### src/rtl/cpu_pkg.sv
`default_nettype none
// ============================================================================
//  Package     : cpu_pkg
//  Description : Shared constants and types for the 5-stage MIPS core with
//                CP0 exceptions: exception codes, instruction-memory window,
//                exception handler entry point, IF/ID stage record.
//  Revision    : 1.0 - initial release
// ============================================================================
package cpu_pkg;

   // CP0 Cause.ExcCode values
   localparam logic [4:0] EXC_NONE = 5'd0;
   localparam logic [4:0] EXC_INT  = 5'd0;
   localparam logic [4:0] EXC_ADEL = 5'd4;
   localparam logic [4:0] EXC_ADES = 5'd5;
   localparam logic [4:0] EXC_RI   = 5'd10;
   localparam logic [4:0] EXC_OV   = 5'd12;

   // Instruction memory window (inclusive) and exception entry point
   localparam logic [31:0] IM_BASE    = 32'h0000_3000;
   localparam logic [31:0] IM_LAST    = 32'h0000_4ffc;
   localparam logic [31:0] HANDLER_PC = 32'h0000_4180;

   // Contents of the IF/ID pipeline register
   typedef struct packed {
      logic [31:0] pc;
      logic [31:0] instr;
      logic [4:0]  exccode;
      logic        bd;
      logic        valid;
   } if_id_t;

endpackage : cpu_pkg
`default_nettype wire

### src/rtl/fetch_adel_check.sv
`default_nettype none
// ============================================================================
//  Module      : fetch_adel_check
//  Description : Combinational instruction-fetch address check. Flags AdEL
//                when the address is not word aligned or lies outside the
//                instruction memory window [IM_BASE, IM_LAST] (unsigned).
//                Also used for the eret target check in CP0.
//  Ports       : pc   (in, 32) - address to check
//                adel (out, 1) - 1 = address error on load/fetch
//  Revision    : 1.0 - initial release
// ============================================================================
module fetch_adel_check #(
   parameter logic [31:0] IM_BASE = cpu_pkg::IM_BASE,
   parameter logic [31:0] IM_LAST = cpu_pkg::IM_LAST
) (
   input  logic [31:0] pc,
   output logic        adel
);
   // Plain unsigned magnitude compares: no +4 arithmetic, so nothing wraps.
   always_comb begin
      adel = (pc[1:0] != 2'b00) || (pc < IM_BASE) || (pc > IM_LAST);
   end

endmodule : fetch_adel_check
`default_nettype wire

### src/rtl/if_id_stage.sv
`default_nettype none
// ============================================================================
//  Module      : if_id_stage
//  Description : IF/ID pipeline register. Captures the fetched PC/instruction
//                pair, flags AdEL on the fetch address, tags delay-slot
//                status and handles stall, exception flush and eret kill.
//                Edge priority: reset > exc_flush > stall (en=0) >
//                eret_kill > normal load.
//  Ports       : clk, reset (sync, active-high)
//                en, exc_flush, eret_kill       - pipeline control
//                pc_f, instr_f, bd_f            - fetch stage inputs
//                pc_d, instr_d, exccode_d, bd_d, valid_d - decode outputs
//                fetch_cnt (only with IF_ID_FETCH_CNT_EN) - normal-load count
//  Options     : `define IF_ID_FETCH_CNT_EN adds the fetch_cnt output.
//  Revision    : 1.0 - initial release
// ============================================================================
module if_id_stage #(
   parameter logic [31:0] IM_BASE    = cpu_pkg::IM_BASE,
   parameter logic [31:0] IM_LAST    = cpu_pkg::IM_LAST,
   parameter logic [31:0] HANDLER_PC = cpu_pkg::HANDLER_PC
) (
   input  logic        clk,
   input  logic        reset,
   input  logic        en,
   input  logic        exc_flush,
   input  logic        eret_kill,
   input  logic [31:0] pc_f,
   input  logic [31:0] instr_f,
   input  logic        bd_f,
   output logic [31:0] pc_d,
   output logic [31:0] instr_d,
   output logic [4:0]  exccode_d,
   output logic        bd_d,
`ifdef IF_ID_FETCH_CNT_EN
   output logic [31:0] fetch_cnt,
`endif
   output logic        valid_d
);
   import cpu_pkg::*;

   if_id_t stage_q;
   if_id_t stage_d;
   logic   adel_f;
   logic   load_f;

   fetch_adel_check #(
      .IM_BASE (IM_BASE),
      .IM_LAST (IM_LAST)
   ) u_adel (
      .pc   (pc_f),
      .adel (adel_f)
   );

   // Next-state selection in priority order; reset is applied in the flop.
   always_comb begin
      stage_d = stage_q;
      load_f  = 1'b0;
      if (exc_flush) begin
         // Bubble carries the handler PC so EPC logic sees a sane value.
         stage_d.pc      = HANDLER_PC;
         stage_d.instr   = 32'd0;
         stage_d.exccode = EXC_NONE;
         stage_d.bd      = 1'b0;
         stage_d.valid   = 1'b0;
      end else if (!en) begin
         stage_d = stage_q;
      end else if (eret_kill) begin
         // Squash the instruction after eret but keep its PC.
         stage_d.pc      = pc_f;
         stage_d.instr   = 32'd0;
         stage_d.exccode = EXC_NONE;
         stage_d.bd      = 1'b0;
         stage_d.valid   = 1'b0;
      end else begin
         load_f          = 1'b1;
         stage_d.pc      = pc_f;
         stage_d.instr   = adel_f ? 32'd0 : instr_f;
         stage_d.exccode = adel_f ? EXC_ADEL : EXC_NONE;
         stage_d.bd      = bd_f;
         stage_d.valid   = 1'b1;
      end
   end

   always_ff @(posedge clk) begin
      if (reset) begin
         stage_q.pc      <= IM_BASE;
         stage_q.instr   <= 32'd0;
         stage_q.exccode <= EXC_NONE;
         stage_q.bd      <= 1'b0;
         stage_q.valid   <= 1'b0;
      end else begin
         stage_q <= stage_d;
      end
   end

   assign pc_d      = stage_q.pc;
   assign instr_d   = stage_q.instr;
   assign exccode_d = stage_q.exccode;
   assign bd_d      = stage_q.bd;
   assign valid_d   = stage_q.valid;

`ifdef IF_ID_FETCH_CNT_EN
   logic [31:0] fetch_cnt_q;
   logic [31:0] fetch_cnt_d;

   // Counts every normal load, AdEL loads included; wraps modulo 2^32.
   always_comb begin
      fetch_cnt_d = fetch_cnt_q;
      if (load_f) begin
         fetch_cnt_d = fetch_cnt_q + 32'd1;
      end
   end

   always_ff @(posedge clk) begin
      if (reset) begin
         fetch_cnt_q <= 32'd0;
      end else begin
         fetch_cnt_q <= fetch_cnt_d;
      end
   end

   assign fetch_cnt = fetch_cnt_q;
`else
   // load_f only feeds the optional counter.
   logic unused_load_f;
   assign unused_load_f = load_f;
`endif

endmodule : if_id_stage
`default_nettype wire

### config.mk
export PLATFORM = asap7
export DESIGN_NAME = if_id_stage
export DESIGN_NICKNAME = d
export VERILOG_FILES = /design/src/rtl/cpu_pkg.sv /design/src/rtl/fetch_adel_check.sv /design/src/rtl/if_id_stage.sv
export SDC_FILE = /design/constraint.sdc
export NUM_CORES = 1
export LEC_CHECK = 0
export BUFFER_PORTS_ARGS = -buffer_cell BUFx2_ASAP7_75t_R
export CAP_MARGIN = 20
export CORE_AREA = 1 1 10.7 10.9
export CORNER = WC
export CTS_CLUSTER_DIAMETER = 50
export DETAILED_ROUTE_END_ITERATION = 7
export DIE_AREA = 0 0 11.7 11.9
export PLACE_DENSITY = 0.83
export SYNTH_ARGS = -nofsm -noshare
export SYNTH_HDL_FRONTEND = slang
export SYNTH_SLANG_ARGS = --single-unit
### constraint.sdc
# times in ps, capacitances in fF
create_clock -name clk -period 375 [get_ports clk]
set_clock_uncertainty 5 [all_clocks]
set_input_delay 56.25 -clock clk [delete_from_list [all_inputs] [get_ports clk]]
set_output_delay 56.25 -clock clk [all_outputs]
set_load 5 [all_outputs]
# Word-level counts from Yosys, hierarchy flattened
# Cells that the tools add are included.
dict set report word_totals {
  ff_bits 71
  inputBits 70
  output_inout_bits 71
  elab_cells 18
}
dict set report classes {
  n_lt_le_gt_ge 2
  mux 5
  n_reduce_logical 5
}
# op n
set op_table {}
lappend op_table {{$mux W54} 2}
lappend op_table {{$mux W39} 1}
lappend op_table {{$gt A32 B15 Y1 const B} 1}
lappend op_table {{$lt A32 B14 Y1 const B} 1}
lappend op_table {{$mux W32} 1}
lappend op_table {{$reduce_bool A2 Y1} 2}
lappend op_table {{$mux W3} 1}
lappend op_table {{$logic_or A1 B1 Y1} 2}
lappend op_table {{$reduce_or A2 Y1} 1}

# Logic depth before layout (Yosys ltp)
# Gate-level depths: netlist of run 1.
dict set report depth {
  ltp_word 7
  mapped_depth 7
  ltp_nobuf 4
}

# Modules after synthesis
# Synthesis of run 1 repeated with hierarchy kept, for this count alone.
dict set report unflattened {
  cells_unflattened 344
  hier_area_um2 42.515
}
# module instances cells_per_inst area_each_um2 seq_area_each_um2
set by_module_without_submodules {}
lappend by_module_without_submodules {if_id_stage 1 335 41.451 19.537}
lappend by_module_without_submodules {fetch_adel_check 1 9 1.064 0.000}

# Worst setup path after synthesis of run 1
# Ideal clock, no wire load.
dict set report synth_timing {
  kind {input-to-reg}
  startpoint {input pc_f[20]}
  endpoint {register stage_q, in the netlist instr_d[0]}
  setup_ps 27.3
  t_arrival_ps 301.5
  required_ps 342.7
  path_slack_ps 41.2
  stages 6
  n_path_buf 2
  cell_sequence {OR4x1 -> NOR2x1 -> AND4x2 -> BUFx6f -> AO32x1 -> BUFx3}
}
dict set report synth_via {
  elab_chain_len 5
  elab_cells_between_ends 6
  cone_classes {2 x order compare; 2 x mux; 2 x reduce/logical}
}
# item line_no
set synth_rtl {}
lappend synth_rtl {{start, declared} if_id_stage.sv:27} ;# input logic [31:0] pc_f,
lappend synth_rtl {{$lt A32 B14 Y1} fetch_adel_check.sv:21} ;# adel = (pc[1:0] != 2'b00) || (pc < IM_BASE) || (pc > IM_LAST);
lappend synth_rtl {{$logic_or A1 B1 Y1} fetch_adel_check.sv:21}
lappend synth_rtl {{$logic_or A1 B1 Y1 *} fetch_adel_check.sv:21}
lappend synth_rtl {{$mux W32 *} if_id_stage.sv:77} ;# stage_d.instr = adel_f ? 32'd0 : instr_f;
lappend synth_rtl {{$mux W39 *} if_id_stage.sv:67} ;# end else if (eret_kill) begin
lappend synth_rtl {{end signal, assigned} if_id_stage.sv:92} ;# stage_q <= stage_d;
lappend synth_rtl {{end, declared} if_id_stage.sv:41} ;# if_id_t stage_q;
# Every way passes the cells marked *; elsewhere a longest branch is shown, timed or not.
# A chain may end at the register's enable or synchronous reset.

# Final worst setup path of run 1
dict set report layout_timing {
  startpoint {register stage_q, in the netlist pc_d[16]}
  endpoint {output pc_d[16]}
}
# item line_no
set layout_rtl {}
lappend layout_rtl {{end, declared} if_id_stage.sv:30} ;# output logic [31:0] pc_d,
# No word-level cell between the ends.

==> metrics.csv, run 1 <==
stage;metric;value;unit
detailed_routing;final wirelength;938;um
synth;asr flop ratio synth;0;%
setup_path;critical setup path kind;reg2out;
finish;Area growth syn-to-layout;24.3;%
synth;Cell Area, Synth;45.7;um2
global_routing;GRT Overall Usage;8.07;%
floorplan;core region area;94.0;um2
sta;Final setup viols;0;
floorplan;num ports;141;
sta;Slew headroom;64.6;%
setup_path;crit path capture type;output port;
clock_network;Clk Latency, worst-skew pair;92;ps
synth;syn avg cell area;0.119;um2
global_routing;vias in the first global route;3323;
detailed_routing;via count;3542;
setup_path;Largest stage delay, worst path;96;ps
detailed_routing;wire length on M3;418;um
sta;RSZ-0062 raised after global routing;no;
floorplan;FP Rows;36;
clock_network;Post-CTS Setup Inserts;0;
outcome;status;finished clean;
synth;synthesis-stage register bit count;67;
detailed_routing;Routed wire per std cell;1.61;um
placed_design;Placer Congestion;0.552;
setup_path;CP cell instances;INVx1, BUFx2;
floorplan;initial core utilization;48.6;%
clock_network;# clock sinks;67;
clock_network;CTS buffer count;9;
sta;Final Max Slew Viols;0;
global_routing;first-pass GRT wire length;1.45;mm
synth;synth warn;1;
global_routing;largest net degree at the start of global routing;49;
flow_run;max_cap viols;0;
placed_design;Port Buffer Count;136;
finish;share of layout cells above drive strength 1;56.0;%
synth;sequential area share after synthesis;42.7;%
pwr;Peak supply drop;2190;uV
setup_path;Top delay family on crit path;flip-flops;
setup_path;WP data required;314;ps
sta;final-report hold violation count;0;
setup_path;WP buf/inv;2;
clock_network;H-tree lvl count;3;
detailed_routing;DR pass1 iterations;4;
pwr;switching power;0.0000843;W
setup_path;Worst Path Arrival;255;ps
sta;minimum clock period;316;ps
pwr;logic gate share of total power;16.6;%
pwr;switch share;25.1;%
worst_hold_path;Hold Path Class;in2reg;
placed_design;DP HPWL;669;um
sta;Final Hold Slack;10.2;ps
clock_network;CTS Buffer Depth;2;
clock_network;CTS clk-pin slew, worst paths;49;ps
pwr;share of power burned in the clock network;32.1;%
setup_path;Critical-path top delay cell;DFFHQNx1;
floorplan;die width;11.7;um
sta;Worst-Margin Slew;113;ps
sta;fmax;3.17;GHz
detailed_routing;M2 WL;317;um
global_routing;GRT overflow;0;
pwr;pwr/cell area;5900;nW/um2
floorplan;Die H;11.9;um
synth;dominant synthesized flop cell;DFFHQNx1;
synth;library cells used by synthesis;21;
finish;Diodes inserted;0;
detailed_routing;DR iter-0 viols;119;
sta;post-route setup TNS;0;ps
finish;Final nets;576;
pwr;Seq pwr share;51.2;%
clock_network;Root Driver;BUFx2;
sta;Final Cycle Share;84.2;%
detailed_routing;vias per cell;6.08;
synth;Mapped Cells;384;
pwr;Pint;0.000250;W
setup_path;worst-path fanout max;2;
detailed_routing;Post-DRT Antenna Nets;0;
clock_network;CTS tree;built;
detailed_routing;DRC;0;
floorplan;die footprint;139;um2
detailed_routing;routed wl M4;136;um
pwr;Pleak;732;nW
setup_path;Setup crit start kind;flip-flop;
worst reg2reg max path, stage delays in order (launching register included):
cell,delay [ps]
DFFHQNx1,84
INVx1,21
AO22x1,37
AND2x2,31
metrics by stage:
step	util, %	instance area (um2)	total power (W)	setup WS (ps)	std cells
final	60.5	56.8	0.000336	59.2	583
after CTS	58.2	54.6	0.000333	55.8	553
after detailed placement	54.7	51.4	0.000227	19.1	514
after floorplan	-	45.8	0.000214	41.2	387
after global placement	54.7	51.4	0.000227	21.2	514
after global routing	60.5	56.8	0.000346	40.1	583
metal layers:
metal / vias up / GRT usage, % / share of wire (%)
M1: 1421 / - / -
M2: 1795 / 16.5 / 34
M3: 256 / 14.4 / 45
M4: 70 / 4.71 / 14
M5: 0 / 4.48 / 6.9
M6: 0 / 0 / 0
M7: - / 0 / 0
logic make-up (layout without fill, tap and decap cells):
logic type	after synthesis	count (layout)	share of synthesized area (%)
buf+inv	160	284	22.7
simple gates	82	82	16.0
flops	67	67	42.7
other cells	1	4	0.0957
compound gates	74	74	18.4
layout make-up:
class / count / area [um2]
tie cells: 4 / 0.175
repair buffers: 196 / 14.6
multi-input cells: 156 / 15.7
inverters: 72 / 3.18
flip-flops and latches: 67 / 19.5
well taps: 72 / 2.10
clock buffers: 16 / 1.56
fillers: 508 / 37.1
synth_stat cells, types with 4 or more instances:
library cell / n / area, um2
BUFx6f: 5 / 0.729
AO32x1: 33 / 3.85
AO21x1: 8 / 0.700
DFFHQNx1: 67 / 19.5
OA211x2: 27 / 3.15
BUFx2: 51 / 3.72
NOR2x1: 5 / 0.437
OA21x2: 4 / 0.408
AND2x2: 40 / 3.50
NAND2x1: 27 / 2.36
OR4x1: 5 / 0.510
BUFx3: 32 / 2.80
INVx1: 72 / 3.15
power groups by stage:
stage               clock [W]  sequential, W  combinational [W]
finish               0.000108       0.000172          0.0000558
global placement            0       0.000179          0.0000479
CTS                  0.000110       0.000172          0.0000516
global route         0.000115       0.000172          0.0000584
floorplan                   0       0.000179          0.0000358
detailed placement          0       0.000179          0.0000482
flip-flops by register name (all words and copies together), names as in the netlist:
register,flops
bd_d,1
pc_d,32
valid_d,1
exccode_d,1
instr_d,32
path summary, 6_finish.rpt:
kind / startpoint / end / slack [ps] / cells after the start
max reg2reg: bd_d / bd_d / 182 / 3
min: instr_f[24] / instr_d[24] / 10 / 3
min reg2reg: instr_d[0] / instr_d[0] / 95 / 2
max: pc_d[16] / pc_d[16] / 59 / 2
layout by cell type, fill, tap and decap left out, drive strengths merged, types with 2 or more instances in the layout:
cell type and n:
BUF 212, INV 72, DFFHQN 67, AND2 40, AO32 33, NAND2 27
OA211 27, AO21 8, NOR2 5, OR4 5, OA21 4, TIELO 4
AND4 2
timing repair:
item | in CTS | in global routing
gates resized for setup | 0 | 0
hold buffers | 23 | 30
endpoints found under the hold margin | 26 | 30
No activity file was read; power rests on OpenSTA's default activity.
==> run 2, diff against run 1 <==
==> constraint.sdc (replaced) <==
# times in ps, capacitances in fF
create_clock -name clk -period 330 [get_ports clk]
set_clock_uncertainty 5 [all_clocks]
set_input_delay 49.5 -clock clk [delete_from_list [all_inputs] [get_ports clk]]
set_output_delay 49.5 -clock clk [all_outputs]
set_load 5 [all_outputs]
==> metrics.csv, run 2 (synthesis gave the netlist of run 1 again) <==
stage;metric;value;unit;change
outcome;status;finished clean;;unchanged
placed_design;DP Cell Count;522;;was 514
pwr;Seq pwr share;51.5;%;was 51.2%
detailed_routing;via count;3512;;was 3542
setup_path;CP cell instances;INVx1, BUFx2;;unchanged
finish;fin area;58.0;um2;was 56.8 um2
finish;Area growth syn-to-layout;26.8;%;was 24.3%
finish;register area;19.5;um2;unchanged
pwr;Peak supply drop;2770;uV;was 2190 uV
finish;commonest non-fill, non-tap cell in the layout;BUFx2;;unchanged
setup_path;worst-path fanout max;2;;unchanged
detailed_routing;Routed wire per std cell;1.58;um;was 1.61 um
setup_path;Top delay family on crit path;flip-flops;;unchanged
setup_path;Setup crit start kind;flip-flop;;unchanged
detailed_routing;final wirelength;940;um;was 938 um
worst_hold_path;Hold Path Class;in2reg;;unchanged
pwr;logic gate share of total power;17.4;%;was 16.6%
finish;fin util;61.7;%;was 60.5%
clock_network;cts repair resizes;0;;unchanged
floorplan;num ports;141;;unchanged
setup_path;Largest stage delay, worst path;95;ps;was 96 ps
global_routing;GRT overflow;0;;unchanged
finish;Diodes inserted;0;;unchanged
clock_network;CTS buffer count;9;;unchanged
finish;most frequent cells in the layout;212 x BUFx2, 71 x INVx1, 67 x DFFHQNx1, 40 x AND2x2, 33 x AO32x1;;was 203 x BUFx2, 71 x INVx1, 67 x DFFHQNx1, 40 x AND2x2, 33 x AO32x1
detailed_routing;Post-DRT Antenna Nets;0;;unchanged
pwr;Pleak;750;nW;was 732 nW
clock_network;# clock sinks;67;;unchanged
sta;Worst-Margin Slew;93.0;ps;was 113 ps
sta;Final Max Slew Viols;0;;unchanged
floorplan;die width;11.7;um;unchanged
detailed_routing;DR pass1 iterations;4;;unchanged
pwr;pwr/cell area;6540;nW/um2;was 5900 nW/um2
setup_path;crit path capture type;output port;;unchanged
detailed_routing;DR iter-0 viols;101;;was 119
finish;share of layout cells above drive strength 1;57.0;%;was 56.0%
sta;RSZ-0062 raised after global routing;no;;unchanged
worst_hold_path;worst hold path depth;3;;unchanged
global_routing;first-pass GRT wire length;1.48;mm;was 1.45 mm
flow_run;max_cap viols;0;;unchanged
sta;Final setup viols;0;;unchanged
setup_path;Reg2Reg Setup Slack;123;ps;was 182 ps
clock_network;Root Driver;BUFx2;;unchanged
placed_design;Port Buffer Count;136;;unchanged
setup_path;Worst path depth;2;;unchanged
setup_path;Worst Path Arrival;253;ps;was 255 ps
placed_design;DP HPWL;682;um;was 669 um
sta;final-report hold violation count;0;;unchanged
setup_path;WP buf/inv;2;;unchanged
floorplan;die footprint;139;um2;unchanged
sta;fmax;3.26;GHz;
global_routing;largest net degree at the start of global routing;49;;unchanged
sta;Slew headroom;70.9;%;was 64.6%
floorplan;FP Rows;36;;unchanged
clock_network;H-tree lvl count;3;;unchanged
setup_path;Critical-path top delay cell;DFFHQNx1;;unchanged
clock_network;CTS clk-pin slew, worst paths;49;ps;about the same
finish;Post-Layout Cell Count;595;;was 583
finish;Multi-input gate area;15.7;um2;unchanged
placed_design;cell area after placement;52.2;um2;was 51.4 um2
global_routing;GRT Overall Usage;8.23;%;was 8.07%
floorplan;initial core utilization;48.6;%;unchanged
detailed_routing;DRC;0;;unchanged
pwr;Pint;0.000283;W;was 0.000250 W
clock_network;cts hold-fix bufs;40;;was 23
pwr;switching power;0.0000956;W;was 0.0000843 W
pwr;share of power burned in the clock network;31.1;%;was 32.1%
clock_network;CTS Buffer Depth;2;;unchanged
floorplan;Die H;11.9;um;unchanged
sta;minimum clock period;307;ps;
sta;Final Cycle Share;93.1;%;
clock_network;Post-CTS Setup Inserts;0;;unchanged
global_routing;vias in the first global route;3380;;was 3323
clock_network;CTS tree;built;;unchanged
floorplan;core region area;94.0;um2;unchanged
pwr;switch share;25.2;%;was 25.1%
setup_path;Reg2Reg Depth;4;;was 3
detailed_routing;vias per cell;5.90;;was 6.08
finish;fill cell count;496;;was 508
placed_design;Placer Congestion;0.564;;was 0.552
clock_network;Clk Latency, worst-skew pair;91;ps;was 92 ps
finish;Final nets;589;;was 576
setup_path;critical setup path kind;reg2out;;unchanged
setup_path;WP data required;276;ps;was 314 ps
[run 2: cell types whose count changed in the layout (fill, tap and decap cells not counted), sizes merged]
cell / before / now
BUF: 212 / 224
[run 2: path summary, 6_finish.rpt]
kind,startpoint,to
setup / recovery,pc_d[9],pc_d[9]
hold / removal,reset,pc_d[13]
setup reg to reg,pc_d[12],pc_d[12]
hold reg to reg,instr_d[0],instr_d[0]
[run 2: final cells by class]
class,count,area share [%]
inverters,72,5.48
well taps,72,3.62
tie cells,4,0.302
flip-flops and latches,67,33.7
multi-input cells,156,27.1
clock buffers,15,2.57
repair buffers,209,27.2
[run 2: layer usage]
metal	global-route usage [%]	wire [um]	share of wire (%)
M6	0	0	0
M4	4.77	125	13
M3	15.2	416	44
M2	16.8	334	36
M7	0	0	0
M5	4.05	63	6.7
[run 2: metrics by stage]
stage | worst slack, ps | total power (W) | hold WS [ps] | TNS (ps)
final | 22.8 | 0.000379 | 9.96 | 0
after CTS | 20.8 | 0.000379 | 0.406 | 0
after detailed placement | -17.5 | 0.000260 | 87.1 | -503
after floorplan | 2.96 | 0.000244 | 53.3 | 0
after global placement | -17.2 | 0.000260 | 86.7 | -513
after global routing | 5.29 | 0.000390 | 0.885 | 0
[run 2: worst register-to-register path: cells and delay by family, from the launching register on]
family	cells	stage delay [ps]
flops	1	84
buf+inv	2	47
compound gates	2	59
[run 2: power groups by stage]
stage / Sequential [W] / Combinational (W) / Clock, W
after floorplan: 0.000203 / 0.0000406 / 0
after global placement: 0.000203 / 0.0000563 / 0
after detailed placement: 0.000203 / 0.0000568 / 0
after CTS: 0.000195 / 0.0000633 / 0.000120
after global routing: 0.000195 / 0.0000692 / 0.000125
final: 0.000195 / 0.0000660 / 0.000118
==> run 3, diff against run 2 <==
--- a/config.mk
+++ b/config.mk
@@ -7,12 +7,12 @@
 export LEC_CHECK = 0
 export BUFFER_PORTS_ARGS = -buffer_cell BUFx2_ASAP7_75t_R
 export CAP_MARGIN = 20
-export CORE_AREA = 1 1 10.7 10.9
+export CORE_AREA = 1 1 11 11.2
 export CORNER = WC
 export CTS_CLUSTER_DIAMETER = 50
 export DETAILED_ROUTE_END_ITERATION = 7
-export DIE_AREA = 0 0 11.7 11.9
-export PLACE_DENSITY = 0.83
+export DIE_AREA = 0 0 12 12.2
+export PLACE_DENSITY = 0.79
 export SYNTH_ARGS = -nofsm -noshare
 export SYNTH_HDL_FRONTEND = slang
 export SYNTH_SLANG_ARGS = --single-unit
==> metrics.csv, run 3 (synthesis gave the netlist of run 1 again) <==
stage;metric;value;unit;change
outcome;status;finished clean;;unchanged
worst_hold_path;Hold Path Class;in2reg;;unchanged
setup_path;Reg2Reg Depth;4;;unchanged
detailed_routing;vias per cell;5.91;;was 5.90
pwr;Seq pwr share;53.3;%;was 51.5%
placed_design;DP HPWL;697;um;was 682 um
sta;Final Hold Slack;15.6;ps;was 9.96 ps
global_routing;first-pass GRT wire length;1.56;mm;was 1.48 mm
detailed_routing;wire length on M3;430;um;was 416 um
setup_path;Reg2Reg Setup Slack;120;ps;was 123 ps
floorplan;Die H;12.2;um;was 11.9 um
clock_network;CTS tree;built;;unchanged
placed_design;Placer Congestion;0.545;;was 0.564
worst_hold_path;worst hold path depth;3;;unchanged
setup_path;Critical R2R Capture;pc_d[12];;unchanged
finish;most frequent cells in the layout;216 x BUFx2, 71 x INVx1, 67 x DFFHQNx1, 40 x AND2x2, 33 x AO32x1;;was 212 x BUFx2, 71 x INVx1, 67 x DFFHQNx1, 40 x AND2x2, 33 x AO32x1
floorplan;die footprint;146;um2;was 139 um2
floorplan;die width;12;um;was 11.7 um
detailed_routing;routed wl M4;103;um;was 125 um
global_routing;largest net degree at the start of global routing;50;;was 49
pwr;pwr/cell area;6330;nW/um2;was 6540 nW/um2
placed_design;Port Buffer Count;136;;unchanged
floorplan;FP Rows;37;;was 36
clock_network;# clock sinks;67;;unchanged
sta;minimum clock period;311;ps;was 307 ps
sta;Worst-Margin Slew;89.2;ps;was 93.0 ps
floorplan;core region area;99.3;um2;was 94.0 um2
setup_path;worst-path fanout max;2;;unchanged
clock_network;CTS buffer count;9;;unchanged
sta;Final Max Slew Viols;0;;unchanged
clock_network;CTS Buffer Depth;2;;unchanged
sta;RSZ-0062 raised after global routing;no;;unchanged
setup_path;critical setup path kind;reg2out;;unchanged
setup_path;Setup crit start kind;flip-flop;;unchanged
setup_path;Worst Path Arrival;256;ps;was 253 ps
detailed_routing;Post-DRT Antenna Nets;0;;unchanged
pwr;Pint;0.000268;W;was 0.000283 W
finish;Final nets;590;;was 589
clock_network;H-tree lvl count;3;;unchanged
finish;Diodes inserted;0;;unchanged
detailed_routing;DR iter-0 viols;115;;was 101
finish;fin util;58.3;%;was 61.7%
clock_network;CTS clk-pin slew, worst paths;50;ps;was 49 ps
sta;Final setup viols;0;;unchanged
floorplan;initial core utilization;46.0;%;was 48.6%
pwr;switching power;0.0000973;W;was 0.0000956 W
detailed_routing;via count;3542;;was 3512
global_routing;GRT overflow;0;;unchanged
global_routing;vias in the first global route;3587;;was 3380
finish;commonest non-fill, non-tap cell in the layout;BUFx2;;unchanged
setup_path;WP data required;276;ps;about the same
placed_design;cell area after placement;52.0;um2;was 52.2 um2
pwr;switch share;26.6;%;was 25.2%
sta;final-report hold violation count;0;;unchanged
pwr;Peak supply drop;2340;uV;was 2770 uV
detailed_routing;DR pass1 iterations;4;;unchanged
setup_path;crit path capture type;output port;;unchanged
sta;Final Cycle Share;94.1;%;was 93.1%
finish;Area growth syn-to-layout;26.5;%;was 26.8%
detailed_routing;DRC;0;;unchanged
worst_hold_path;Hold Path End;pc_d[8];;was pc_d[13]
clock_network;Clk Latency, worst-skew pair;94;ps;was 91 ps
pwr;Final Total Pwr;0.000366;W;was 0.000379 W
global_routing;GRT Overall Usage;8.06;%;was 8.23%
sta;fmax;3.22;GHz;was 3.26 GHz
detailed_routing;final wirelength;956;um;was 940 um
worst_hold_path;HP Start;exc_flush;;was reset
floorplan;num ports;141;;unchanged
pwr;logic gate share of total power;18.0;%;was 17.4%
pwr;share of power burned in the clock network;28.7;%;was 31.1%
finish;fin area;57.8;um2;was 58.0 um2
finish;share of layout cells above drive strength 1;57.1;%;was 57.0%
pwr;Pleak;744;nW;was 750 nW
clock_network;Root Driver;BUFx2;;unchanged
detailed_routing;M2 WL;354;um;was 334 um
flow_run;max_cap viols;0;;unchanged
setup_path;r2r startpoint;pc_d[12];;unchanged
sta;Slew headroom;72.1;%;was 70.9%
detailed_routing;Routed wire per std cell;1.60;um;was 1.58 um
-- run 3: cell count changes in the layout (fill, tap and decap cells not counted) --
cell / before / now
BUFx2: 212 / 216
BUFx10: 2 / 0
INVx3: 1 / 2
BUFx6f: 7 / 6
-- run 3: critical path: stages, from the launching register on --
cell	delay, ps
DFFHQNx1	94
INVx1	22
BUFx2	45
-- run 3: how the worst max path moves through the flow --
| stage | from | to | slack [ps] | cells after the start |
|---|---|---|---|---|
| 2_1_floorplan | pc_f[20] | instr_d[0] | 3 | 6 |
| 3_3_place_gp | pc_f[27] | instr_d[11] | -16 | 6 |
| 3_5_place_dp | pc_f[27] | instr_d[10] | -20 | 6 |
| 4_1_cts | pc_d[15] | pc_d[15] | 15 | 2 |
| 5_1_grt | pc_d[0] | pc_d[0] | 0.6 | 2 |
| 6_report | pc_d[15] | pc_d[15] | 19 | 2 |
-- run 3: final cells by class --
cell class | count | area (um2)
fillers | 508 | 41.4
flip-flops and latches | 67 | 19.5
repair buffers | 210 | 15.7
multi-input cells | 156 | 15.7
inverters | 72 | 3.18
well taps | 74 | 2.16
clock buffers | 15 | 1.22
tie cells | 4 | 0.175
clock inverters | 1 | 0.0729
-- run 3: repair_timing --
action,in CTS,in global routing
hold buffers,60,2
setup buffers,0,0
endpoints found under the hold margin,61,2
gates resized for setup,0,0
setup endpoints to repair,0,0
-- run 3: metal layers --
metal	share of wire [%]	track usage [%]
M2	37	16.4
M3	45	15.0
M4	11	3.96
M5	7.1	4.55
M6	0	0
M7	0	0
-- run 3: power groups by stage --
stage / registers [W] / logic (W) / clock network, W
2_1_floorplan: 0.000203 / 0.0000406 / 0
3_3_place_gp: 0.000203 / 0.0000556 / 0
3_5_place_dp: 0.000203 / 0.0000560 / 0
4_1_cts: 0.000195 / 0.0000657 / 0.000108
5_1_grt: 0.000195 / 0.0000690 / 0.000115
6_report: 0.000195 / 0.0000658 / 0.000105
-- run 3: through the flow --
stage / setup TNS, ps / setup WS (ps) / instances
final: 0 / 19.5 / 599
after global placement: -465 / -16.0 / 521
after detailed placement: -559 / -19.8 / 521
after CTS: 0 / 14.6 / 597
after global routing: 0 / 0.577 / 599
after floorplan: 0 / 2.96 / 387
